==> src/rtl/seq_shift_rotate.sv <==
// rtl/seq_shift_rotate.sv - iterative 16-bit shifter/rotator, one bit position per clock
// Same op encoding as the barrel shifter; start/busy/done handshake.
module seq_shift_rotate #(
    parameter int WIDTH = 16,
    parameter int CNTW  = 4
) (
    input  logic             clk,
    input  logic             rst,
    input  logic             start,
    input  logic [WIDTH-1:0] In,
    input  logic [1:0]       Op,
    input  logic [CNTW-1:0]  Cnt,
    output logic [WIDTH-1:0] Out,
    output logic             busy,
    output logic             done
);

    localparam logic [1:0] ST_IDLE = 2'b00;
    localparam logic [1:0] ST_RUN  = 2'b01;
    localparam logic [1:0] ST_DONE = 2'b10;

    localparam logic [1:0] OP_SLL = 2'b00;
    localparam logic [1:0] OP_ROR = 2'b01;
    localparam logic [1:0] OP_SRL = 2'b10;
    localparam logic [1:0] OP_ROL = 2'b11;

    logic [1:0]       state_q, state_d;
    logic [WIDTH-1:0] data_q, data_d;
    logic [1:0]       op_q, op_d;
    logic [CNTW-1:0]  cnt_q, cnt_d;
    logic [WIDTH-1:0] step;

    always_comb begin
        step = data_q;
        case (op_q)
            OP_SLL:  step = {data_q[WIDTH-2:0], 1'b0};
            OP_ROR:  step = {data_q[0], data_q[WIDTH-1:1]};
            OP_SRL:  step = {1'b0, data_q[WIDTH-1:1]};
            OP_ROL:  step = {data_q[WIDTH-2:0], data_q[WIDTH-1]};
            default: step = data_q;
        endcase
    end

    always_comb begin
        state_d = state_q;
        data_d  = data_q;
        op_d    = op_q;
        cnt_d   = cnt_q;
        case (state_q)
            // DONE accepts a new start just like IDLE, giving back-to-back issue
            ST_IDLE, ST_DONE: begin
                if (start) begin
                    data_d  = In;
                    op_d    = Op;
                    cnt_d   = Cnt;
                    state_d = (Cnt != '0) ? ST_RUN : ST_DONE;
                end else begin
                    state_d = ST_IDLE;
                end
            end
            ST_RUN: begin
                data_d = step;
                cnt_d  = cnt_q - 1'b1;
                if (cnt_q == CNTW'(1)) begin
                    state_d = ST_DONE;
                end
            end
            default: state_d = ST_IDLE;
        endcase
    end

    always_ff @(posedge clk) begin
        if (rst) begin
            state_q <= ST_IDLE;
            data_q  <= '0;
            op_q    <= '0;
            cnt_q   <= '0;
        end else begin
            state_q <= state_d;
            data_q  <= data_d;
            op_q    <= op_d;
            cnt_q   <= cnt_d;
        end
    end

    assign Out  = data_q;
    assign busy = (state_q == ST_RUN);
    assign done = (state_q == ST_DONE);

endmodule

==> config.mk <==
export PLATFORM = ihp-sg13g2
export DESIGN_NAME = seq_shift_rotate
export DESIGN_NICKNAME = d
export VERILOG_FILES = /design/src/rtl/seq_shift_rotate.sv
export SDC_FILE = /design/constraint.sdc
export NUM_CORES = 1
export LEC_CHECK = 0
export ABC_AREA = 1
export BUFFER_PORTS_ARGS = -buffer_cell sg13g2_buf_4
export CAP_MARGIN = 20
export CORE_ASPECT_RATIO = 1.2
export CORE_MARGIN = 20
export CORE_UTILIZATION = 50
export CTS_BUF_LIST = sg13g2_buf_16
export DETAILED_ROUTE_END_ITERATION = 16
export PLACE_DENSITY = 0.76
export SYNTH_ARGS = -nofsm -noshare
export SYNTH_HDL_FRONTEND = slang
export SYNTH_SLANG_ARGS = --single-unit
==> constraint.sdc <==
create_clock -name clk -period 1.7 [get_ports clk]
set_input_delay 0.17 -clock clk [delete_from_list [all_inputs] [get_ports clk]]
set_output_delay 0.17 -clock clk [all_outputs]
set_load 0.01 [all_outputs]
==> results of run 1 <==
cell usage after synthesis (2+ instances only):
master	number	area share, %
buf_4	2	1.0
buf_8	3	2.5
inv_2	3	0.77
o21ai_1	20	6.4
nor2_1	3	0.77
nand2_1	36	9.2
inv_1	7	1.3
a21oi_2	10	5.1
nor2b_1	2	0.64
nand2_2	4	1.5
a21o_1	3	1.3
nand2b_1	17	5.4
a22oi_1	2	0.76
dfrbpq_1	24	41
nor2_2	2	0.77
nand3_1	34	11
buf_2	4	1.3
inv_4	3	1.1
a21oi_1	16	5.1
flip-flops by register name (all words and copies together), names as in the netlist:
name,cells
op_q,2
state_q,2
Out,16
cnt_q,4
stage by stage:
step | total power, uW | utilization [%]
4_1_cts | 1840 | 69.7
5_1_grt | 1910 | 69.7
2_1_floorplan | 1120 | -
3_5_place_dp | 1240 | 65.5
3_3_place_gp | 1240 | 65.5
6_report | 1830 | 69.7
per-layer routing:
metal,up-vias,wire length [um]
Metal1,836,-
Metal4,0,106
Metal2,641,3280
Metal3,26,2410
Metal5,-,0
cell type report:
cell class	instances	share of cell area (%)
Inverter	13	2.44
Timing Repair Buffer	61	19.7
Multi-Input combinational cell	151	36.4
Clock buffer	5	5.97
Sequential cell	24	31.0
Tie cell	24	4.59
power by group through the flow:
stage	clock [uW]	combinational (uW)	sequential, uW
after global placement	0	335	902
after floorplan	0	224	898
after global routing	620	380	905
after detailed placement	0	339	902
after CTS	601	341	898
final	596	339	897
worst max-delay path, stage by stage (launching register included):
cell      delay [ns]
dfrbpq_1        0.20
inv_4           0.04
nor2_2          0.10
buf_1           0.16
nor2_2          0.11
inv_4           0.06
buf_1           0.18
o21ai_1         0.12
a21oi_2         0.07
path summary, 6_finish.rpt:
| kind | startpoint | to | slack, ns | depth (start not counted) |
|---|---|---|---|---|
| min reg2reg | op_q[0] | op_q[0] | 0.32 | 2 |
| min | rst | cnt_q[1] | 0.20 | 2 |
| max | state_q[0] | Out[10] | 0.54 | 8 |
| max reg2reg | state_q[0] | Out[10] | 0.54 | 8 |
logic make-up (layout without fill, tap and decap cells):
kind of cell / count (synthesis) / count (layout)
and+or+nand+nor: 100 / 100
AOI/OAI and AO/OA: 51 / 51
DFF: 24 / 24
buffers and inverters: 24 / 79
other: 1 / 24
==> flow_results.xml, run 1 <==
<?xml version="1.0" encoding="UTF-8"?>
<metrics>
  <group name="outcome">
    <metric name="run_status" unit="">complete, no violations</metric>
  </group>
  <group name="cts">
    <metric name="clock_latency" unit="ns">0.13</metric>
    <metric name="cts_resized" unit="">0</metric>
    <metric name="max-clock-path-buffers" unit="">2</metric>
    <metric name="num_cts_buffers" unit="">5</metric>
    <metric name="ctsHtreeMaxLevel" unit="">2</metric>
    <metric name="cts_num_sinks" unit="">24</metric>
    <metric name="cts_root_buffer" unit="">buf_16</metric>
    <metric name="clk_pin_slew" unit="ns">0.02</metric>
    <metric name="post-cts-setup-buffer-count" unit="">0</metric>
    <metric name="tritoncts" unit="">built</metric>
    <metric name="ctsHoldBuffers" unit="">0</metric>
  </group>
  <group name="die">
    <metric name="floorplan.die.height" unit="um">123</metric>
    <metric name="die_width" unit="um">109</metric>
    <metric name="start_util" unit="%">52.2</metric>
    <metric name="fp.coreArea" unit="um2">5450</metric>
    <metric name="num_ports" unit="">43</metric>
    <metric name="num_rows" unit="">21</metric>
    <metric name="fp.dieArea" unit="um2">13300</metric>
    <metric name="tapcell.inserted" unit="">0</metric>
  </group>
  <group name="route">
    <metric name="route.vias.total" unit="">1503</metric>
    <metric name="detailedRoute.firstPassIterationCount" unit="">4</metric>
    <metric name="ant_nets" unit="">0</metric>
    <metric name="wire_per_inst" unit="um">20.8</metric>
    <metric name="finalWirelength" unit="um">5790</metric>
    <metric name="vias_per_cell" unit="">5.41</metric>
    <metric name="drt_first_iter_violations" unit="">78</metric>
    <metric name="post-route-drc-count" unit="">0</metric>
  </group>
  <group name="timing">
    <metric name="drv_fanout" unit="">0</metric>
    <metric name="setup_tns" unit="ns">0</metric>
    <metric name="hold_slack" unit="ns">0.195</metric>
    <metric name="setup_repair_after_global_routing_missed_its_margin" unit="">false</metric>
    <metric name="finalWorstSetupSlack" unit="ns">0.537</metric>
    <metric name="slew_viol_final" unit="">0</metric>
    <metric name="finalCriticalPeriod" unit="ns">1.16</metric>
    <metric name="setup_viol_count_final" unit="">0</metric>
    <metric name="final.period_utilization" unit="%">68.4</metric>
    <metric name="timing_hold_violations_final" unit="">0</metric>
    <metric name="max_freq" unit="MHz">860</metric>
    <metric name="skew" unit="ns">0.00108</metric>
    <metric name="tightest_slew" unit="ns">0.211</metric>
    <metric name="slew-limit-headroom" unit="%">91.6</metric>
  </group>
  <group name="power">
    <metric name="netSwitchingPower" unit="uW">395</metric>
    <metric name="p_sw_share" unit="%">21.5</metric>
    <metric name="power.ir.vdd_worst" unit="mV">6.28</metric>
    <metric name="combinationalPowerShare" unit="%">18.5</metric>
    <metric name="power.share.sequential" unit="%">49.0</metric>
    <metric name="power.leakage" unit="uW">0.129</metric>
    <metric name="p_int" unit="uW">1440</metric>
    <metric name="power_frac_clock" unit="%">32.5</metric>
    <metric name="pwr_density_cell" unit="nW/um2">482</metric>
  </group>
  <group name="synthesis">
    <metric name="synth_simple_gate_area_share" unit="%">29.8</metric>
    <metric name="postSynthAreaPerCell" unit="um2">14.2</metric>
    <metric name="synthesis.instances" unit="">200</metric>
    <metric name="yosys_warnings" unit="">1</metric>
    <metric name="synth.mux.area_fraction" unit="%">0</metric>
    <metric name="synth_seq_area_share" unit="%">41.3</metric>
    <metric name="synthesis.area" unit="um2">2840</metric>
    <metric name="prevailing_post_synth_register_cell" unit="">dfrbpq_1</metric>
    <metric name="synth_xor_area_share" unit="%">0</metric>
    <metric name="ys_ff_latch" unit="">24</metric>
    <metric name="synth_compound_gate_area_share" unit="%">18.7</metric>
    <metric name="synth_comb_area_leader" unit="">simple AND/OR/NAND/NOR gates</metric>
    <metric name="synth.lib_cells_used.distinct" unit="">24</metric>
  </group>
  <group name="global_route">
    <metric name="grt_pass1_wl" unit="um">9440</metric>
    <metric name="metal3_usage" unit="%">8.99</metric>
    <metric name="metal2_track_demand_over_resource_in_global_routing" unit="%">17.1</metric>
    <metric name="track_usage" unit="%">6.27</metric>
    <metric name="grt_antenna_before_repair" unit="">0</metric>
    <metric name="use_metal4" unit="%">0</metric>
    <metric name="globalRoute.busiestLayer" unit="">Metal2</metric>
    <metric name="maximum_number_of_pins_on_one_net_before_global_route_repair" unit="">9</metric>
    <metric name="first_global_vias" unit="">1487</metric>
    <metric name="grt_remaining_overflow" unit="">0</metric>
  </group>
  <group name="layout">
    <metric name="num-fill-cells" unit="">275</metric>
    <metric name="final_layout_size_suffix_gt1_share" unit="%">24.8</metric>
    <metric name="syn_to_final_growth" unit="%">33.5</metric>
    <metric name="final_cell_mix" unit="">42 x buf_4, 36 x nand2_1, 34 x nand3_1, 24 x dfrbpq_1, 24 x tiehi</metric>
    <metric name="diodes" unit="">0</metric>
    <metric name="layout.cells.non_filler" unit="">278</metric>
    <metric name="layout.area.seq" unit="um2">1180</metric>
    <metric name="multi_input_comb_area" unit="um2">1380</metric>
    <metric name="design_area" unit="um2">3800</metric>
    <metric name="final_nets" unit="">305</metric>
    <metric name="final_common_cell" unit="">buf_4</metric>
  </group>
  <group name="setup_path">
    <metric name="crit_path_start_kind" unit="">flop</metric>
    <metric name="critical_path.endpoint_type" unit="">flop</metric>
    <metric name="worstPathMaxFanout" unit="">8</metric>
    <metric name="timing.critical_path.required" unit="ns">1.71</metric>
    <metric name="critical_path_data_arrival_time" unit="ns">1.18</metric>
    <metric name="criticalPathCategory" unit="">reg2reg</metric>
  </group>
  <group name="placed_design">
    <metric name="place.detailed.hpwl" unit="um">4680</metric>
    <metric name="place_area" unit="um2">3570</metric>
    <metric name="dp_worst_setup_slack" unit="ns">0.581</metric>
    <metric name="place_congestion" unit="">0.505</metric>
    <metric name="placement.io_buffers" unit="">42</metric>
    <metric name="dp_cells" unit="">273</metric>
  </group>
  <group name="min_path">
    <metric name="min-delay-path-class" unit="">in2reg</metric>
  </group>
  <group name="flow_run">
    <metric name="drv.max_cap_violation_count" unit="">0</metric>
  </group>
</metrics>
Power figures use the tool's default switching activity.
==> run 2, diff against run 1 <==
ABC_AREA = 0   (was 1)
CORE_UTILIZATION = 49   (was 50)
PLACE_DENSITY = 0.78   (was 0.76)
clock period = 0.95 ns   (was 1.7 ns; I/O delays follow)
==> run 2 against run 1 <==
Against the previous run:
- synthesized cell count shrank 21%
- first-iteration DRC count shrank 7.7%
- critical path depth shrank 1
- combinational power grew 100%
- critical path type unchanged
==> flow_results.xml, run 2 <==
<?xml version="1.0" encoding="UTF-8"?>
<metrics>
  <group name="cts">
    <metric name="clock_latency" unit="ns">0.14</metric>
    <metric name="cts_root_buffer" unit="">buf_16</metric>
    <metric name="cts_num_sinks" unit="">24</metric>
    <metric name="tritoncts" unit="">built</metric>
    <metric name="ctsHtreeMaxLevel" unit="">2</metric>
    <metric name="clk_pin_slew" unit="ns">0.02</metric>
    <metric name="max-clock-path-buffers" unit="">2</metric>
    <metric name="num_cts_buffers" unit="">5</metric>
  </group>
  <group name="power">
    <metric name="power.share.sequential" unit="%">47.2</metric>
    <metric name="p_sw_share" unit="%">20.3</metric>
    <metric name="p_int" unit="uW">2690</metric>
    <metric name="pwr_density_cell" unit="nW/um2">855</metric>
    <metric name="power_frac_clock" unit="%">32.4</metric>
    <metric name="netSwitchingPower" unit="uW">683</metric>
    <metric name="power.leakage" unit="uW">0.122</metric>
    <metric name="combinationalPowerShare" unit="%">20.4</metric>
    <metric name="power.ir.vdd_worst" unit="mV">6.40</metric>
  </group>
  <group name="setup_path">
    <metric name="timing.critical_path.required" unit="ns">0.96</metric>
    <metric name="crit_path_cells" unit="">nor2b_2 &gt; buf_2 &gt; buf_8 &gt; buf_1 &gt; nand2b_1 &gt; o21ai_1 &gt; nor2b_2</metric>
    <metric name="criticalPathCategory" unit="">reg2reg</metric>
    <metric name="cpMaxStageDelayCell" unit="">dfrbpq_2</metric>
    <metric name="crit_path_start_kind" unit="">flop</metric>
    <metric name="critical-path-max-stage-delay" unit="ns">0.19</metric>
    <metric name="critical_path.endpoint_type" unit="">flop</metric>
    <metric name="timing.critical_path.buf_inv" unit="">3</metric>
    <metric name="critical-path-top-delay-family" unit="">simple AND/OR/NAND/NOR gates</metric>
    <metric name="crit_path_frequent_cell" unit="">nor2b_2</metric>
    <metric name="worstPathMaxFanout" unit="">8</metric>
    <metric name="critical_path_data_arrival_time" unit="ns">0.94</metric>
  </group>
  <group name="synthesis">
    <metric name="synth.lib_cells_used.distinct" unit="">23</metric>
    <metric name="yosys.area.top_type" unit="">dfrbpq_1</metric>
    <metric name="synth_top_cells_by_count" unit="">25 x mux2_1, 24 x dfrbpq_1, 24 x nor2_1</metric>
    <metric name="yosys_warnings" unit="">1</metric>
    <metric name="synth_top_area_share" unit="%">42.6</metric>
    <metric name="synth.most_common_cell" unit="">mux2_1</metric>
    <metric name="ys_ff_latch" unit="">24</metric>
    <metric name="postSynthAreaPerCell" unit="um2">17.5</metric>
    <metric name="synthesis.area" unit="um2">2760</metric>
    <metric name="synthesis.instances" unit="">158</metric>
    <metric name="prevailing_post_synth_register_cell" unit="">dfrbpq_1</metric>
    <metric name="synth_seq_area_share" unit="%">42.6</metric>
    <metric name="synthTopCellsByArea" unit="">dfrbpq_1 43%, mux2_1 16%, nor2_1 6.3%</metric>
  </group>
  <group name="outcome">
    <metric name="run_status" unit="">complete, no violations</metric>
  </group>
  <group name="die">
    <metric name="num_ports" unit="">43</metric>
    <metric name="tapcell.inserted" unit="">0</metric>
    <metric name="floorplan.die.height" unit="um">122</metric>
    <metric name="start_util" unit="%">51.0</metric>
    <metric name="num_rows" unit="">21</metric>
    <metric name="die_width" unit="um">109</metric>
    <metric name="fp.dieArea" unit="um2">13300</metric>
    <metric name="fp.coreArea" unit="um2">5410</metric>
  </group>
  <group name="route">
    <metric name="post-route-drc-count" unit="">0</metric>
    <metric name="route.vias.total" unit="">1325</metric>
    <metric name="ant_nets" unit="">0</metric>
    <metric name="finalWirelength" unit="um">5850</metric>
    <metric name="drt_first_iter_violations" unit="">72</metric>
    <metric name="maxUsedRoutingLayer" unit="">Metal4</metric>
    <metric name="dr_wl_metal4" unit="um">117</metric>
    <metric name="metal3_wirelength" unit="um">2170</metric>
    <metric name="wire_per_inst" unit="um">24.0</metric>
    <metric name="vias_per_cell" unit="">5.43</metric>
    <metric name="wirelength_metal2" unit="um">3560</metric>
    <metric name="detailedRoute.firstPassIterationCount" unit="">4</metric>
  </group>
  <group name="layout">
    <metric name="final_layout_size_suffix_gt1_share" unit="%">37.3</metric>
    <metric name="layout.cells.non_filler" unit="">244</metric>
    <metric name="final_nets" unit="">268</metric>
    <metric name="syn_to_final_growth" unit="%">42.7</metric>
    <metric name="final_cell_mix" unit="">44 x buf_4, 25 x mux2_1, 24 x tiehi, 21 x dfrbpq_1, 20 x nor2_1</metric>
    <metric name="final_common_cell" unit="">buf_4</metric>
    <metric name="diodes" unit="">0</metric>
    <metric name="design_area" unit="um2">3940</metric>
    <metric name="num-fill-cells" unit="">260</metric>
    <metric name="final_util" unit="%">72.8</metric>
    <metric name="max_reg_flops" unit="">16</metric>
  </group>
  <group name="timing">
    <metric name="skew" unit="ns">0.00281</metric>
    <metric name="tightest_slew" unit="ns">0.220</metric>
    <metric name="slew-limit-headroom" unit="%">91.2</metric>
    <metric name="drv_fanout" unit="">0</metric>
    <metric name="finalCriticalPeriod" unit="ns">0.929</metric>
    <metric name="slew_viol_final" unit="">0</metric>
    <metric name="final.period_utilization" unit="%">97.8</metric>
    <metric name="setup_repair_after_global_routing_missed_its_margin" unit="">true</metric>
    <metric name="timing_hold_violations_final" unit="">0</metric>
    <metric name="setup_tns" unit="ns">0</metric>
    <metric name="max_freq" unit="MHz">1080</metric>
    <metric name="setup_viol_count_final" unit="">0</metric>
  </group>
  <group name="global_route">
    <metric name="grt_remaining_overflow" unit="">0</metric>
    <metric name="grt_pass1_wl" unit="um">9190</metric>
    <metric name="grt_antenna_before_repair" unit="">0</metric>
    <metric name="track_usage" unit="%">6.43</metric>
    <metric name="maximum_number_of_pins_on_one_net_before_global_route_repair" unit="">9</metric>
    <metric name="first_global_vias" unit="">1421</metric>
  </group>
  <group name="placed_design">
    <metric name="place_area" unit="um2">3620</metric>
    <metric name="dp_cells" unit="">234</metric>
    <metric name="place_congestion" unit="">0.525</metric>
    <metric name="placement.io_buffers" unit="">42</metric>
    <metric name="place.detailed.hpwl" unit="um">4620</metric>
  </group>
  <group name="flow_run">
    <metric name="drv.max_cap_violation_count" unit="">0</metric>
  </group>
  <group name="min_path">
    <metric name="min-delay-path-class" unit="">in2reg</metric>
  </group>
</metrics>
[run 2: changes by cell type in the layout (fill, tap and decap cells not counted), moves of 5 or more]
cell	before	now
a21oi_2	10	0
nor2_1	3	20
nor3_2	0	10
mux2_1	0	25
nor2_2	2	13
nand2_1	36	5
nand3_1	34	2
nand2b_1	17	5
a21oi_1	16	11
o21ai_1	20	4
[run 2: per-layer routing]
| layer | up-vias | GRT usage, % |
|---|---|---|
| Metal1 | 711 | - |
| Metal2 | 585 | 19.4 |
| Metal3 | 29 | 8.25 |
| Metal4 | 0 | 0 |
| Metal5 | - | 0 |
[run 2: cell type report]
type,instances,area [um2],area share [%]
clock buffer,5,227,5.76
clock inverter,3,16.3,0.415
inverter,2,12.7,0.322
multi-input combinational,120,1460,37.0
sequential,24,1180,30.0
tie,24,174,4.42
timing repair buffer,66,869,22.1
[run 2: per-stage QoR]
step	hold WS, ns	worst slack, ns	power, uW
global route	0.110	-0.00685	3490
finish	0.113	0.0209	3370
floorplan	0.201	-0.0522	1990
CTS	0.0981	-0.0205	3360
global placement	0.245	0.0558	2220
detailed placement	0.247	0.0195	2250
[run 2: logic make-up (layout without fill, tap and decap cells)]
logic type / count (synthesis) / in the layout / synth area share, %
compound gates: 21 / 21 / 7.42
xor+xnor: 1 / 1 / 0.526
buf+inv: 13 / 76 / 5.65
flops: 24 / 24 / 42.6
mux: 29 / 29 / 19.3
other cells: 1 / 24 / 0.263
simple gates: 69 / 69 / 24.2
[run 2: worst paths after layout]
check | slack, ns | cells past startpoint | end | startpoint
worst min register to register | 0.35 | 2 | cnt_q[0] | cnt_q[0]
worst max register to register | 0.02 | 7 | state_q[0] | state_q[0]
worst min-delay path | 0.11 | 2 | cnt_q[3] | rst
worst max-delay path | 0.02 | 7 | state_q[0] | state_q[0]
[run 2: power groups by stage]
stage / logic, uW / registers (uW) / clock network, uW
2_1_floorplan: 408 / 1590 / 0
3_3_place_gp: 635 / 1590 / 0
3_5_place_dp: 653 / 1590 / 0
4_1_cts: 668 / 1590 / 1110
5_1_grt: 737 / 1600 / 1150
6_report: 688 / 1590 / 1090
[run 2: what timing repair did]
action	4_1_cts	5_1_grt
pin swaps	0	2
hold endpoints to repair	0	0
setup buffers	1	1
resized for setup	2	11
hold buffers	0	0
setup endpoints to repair	2	19
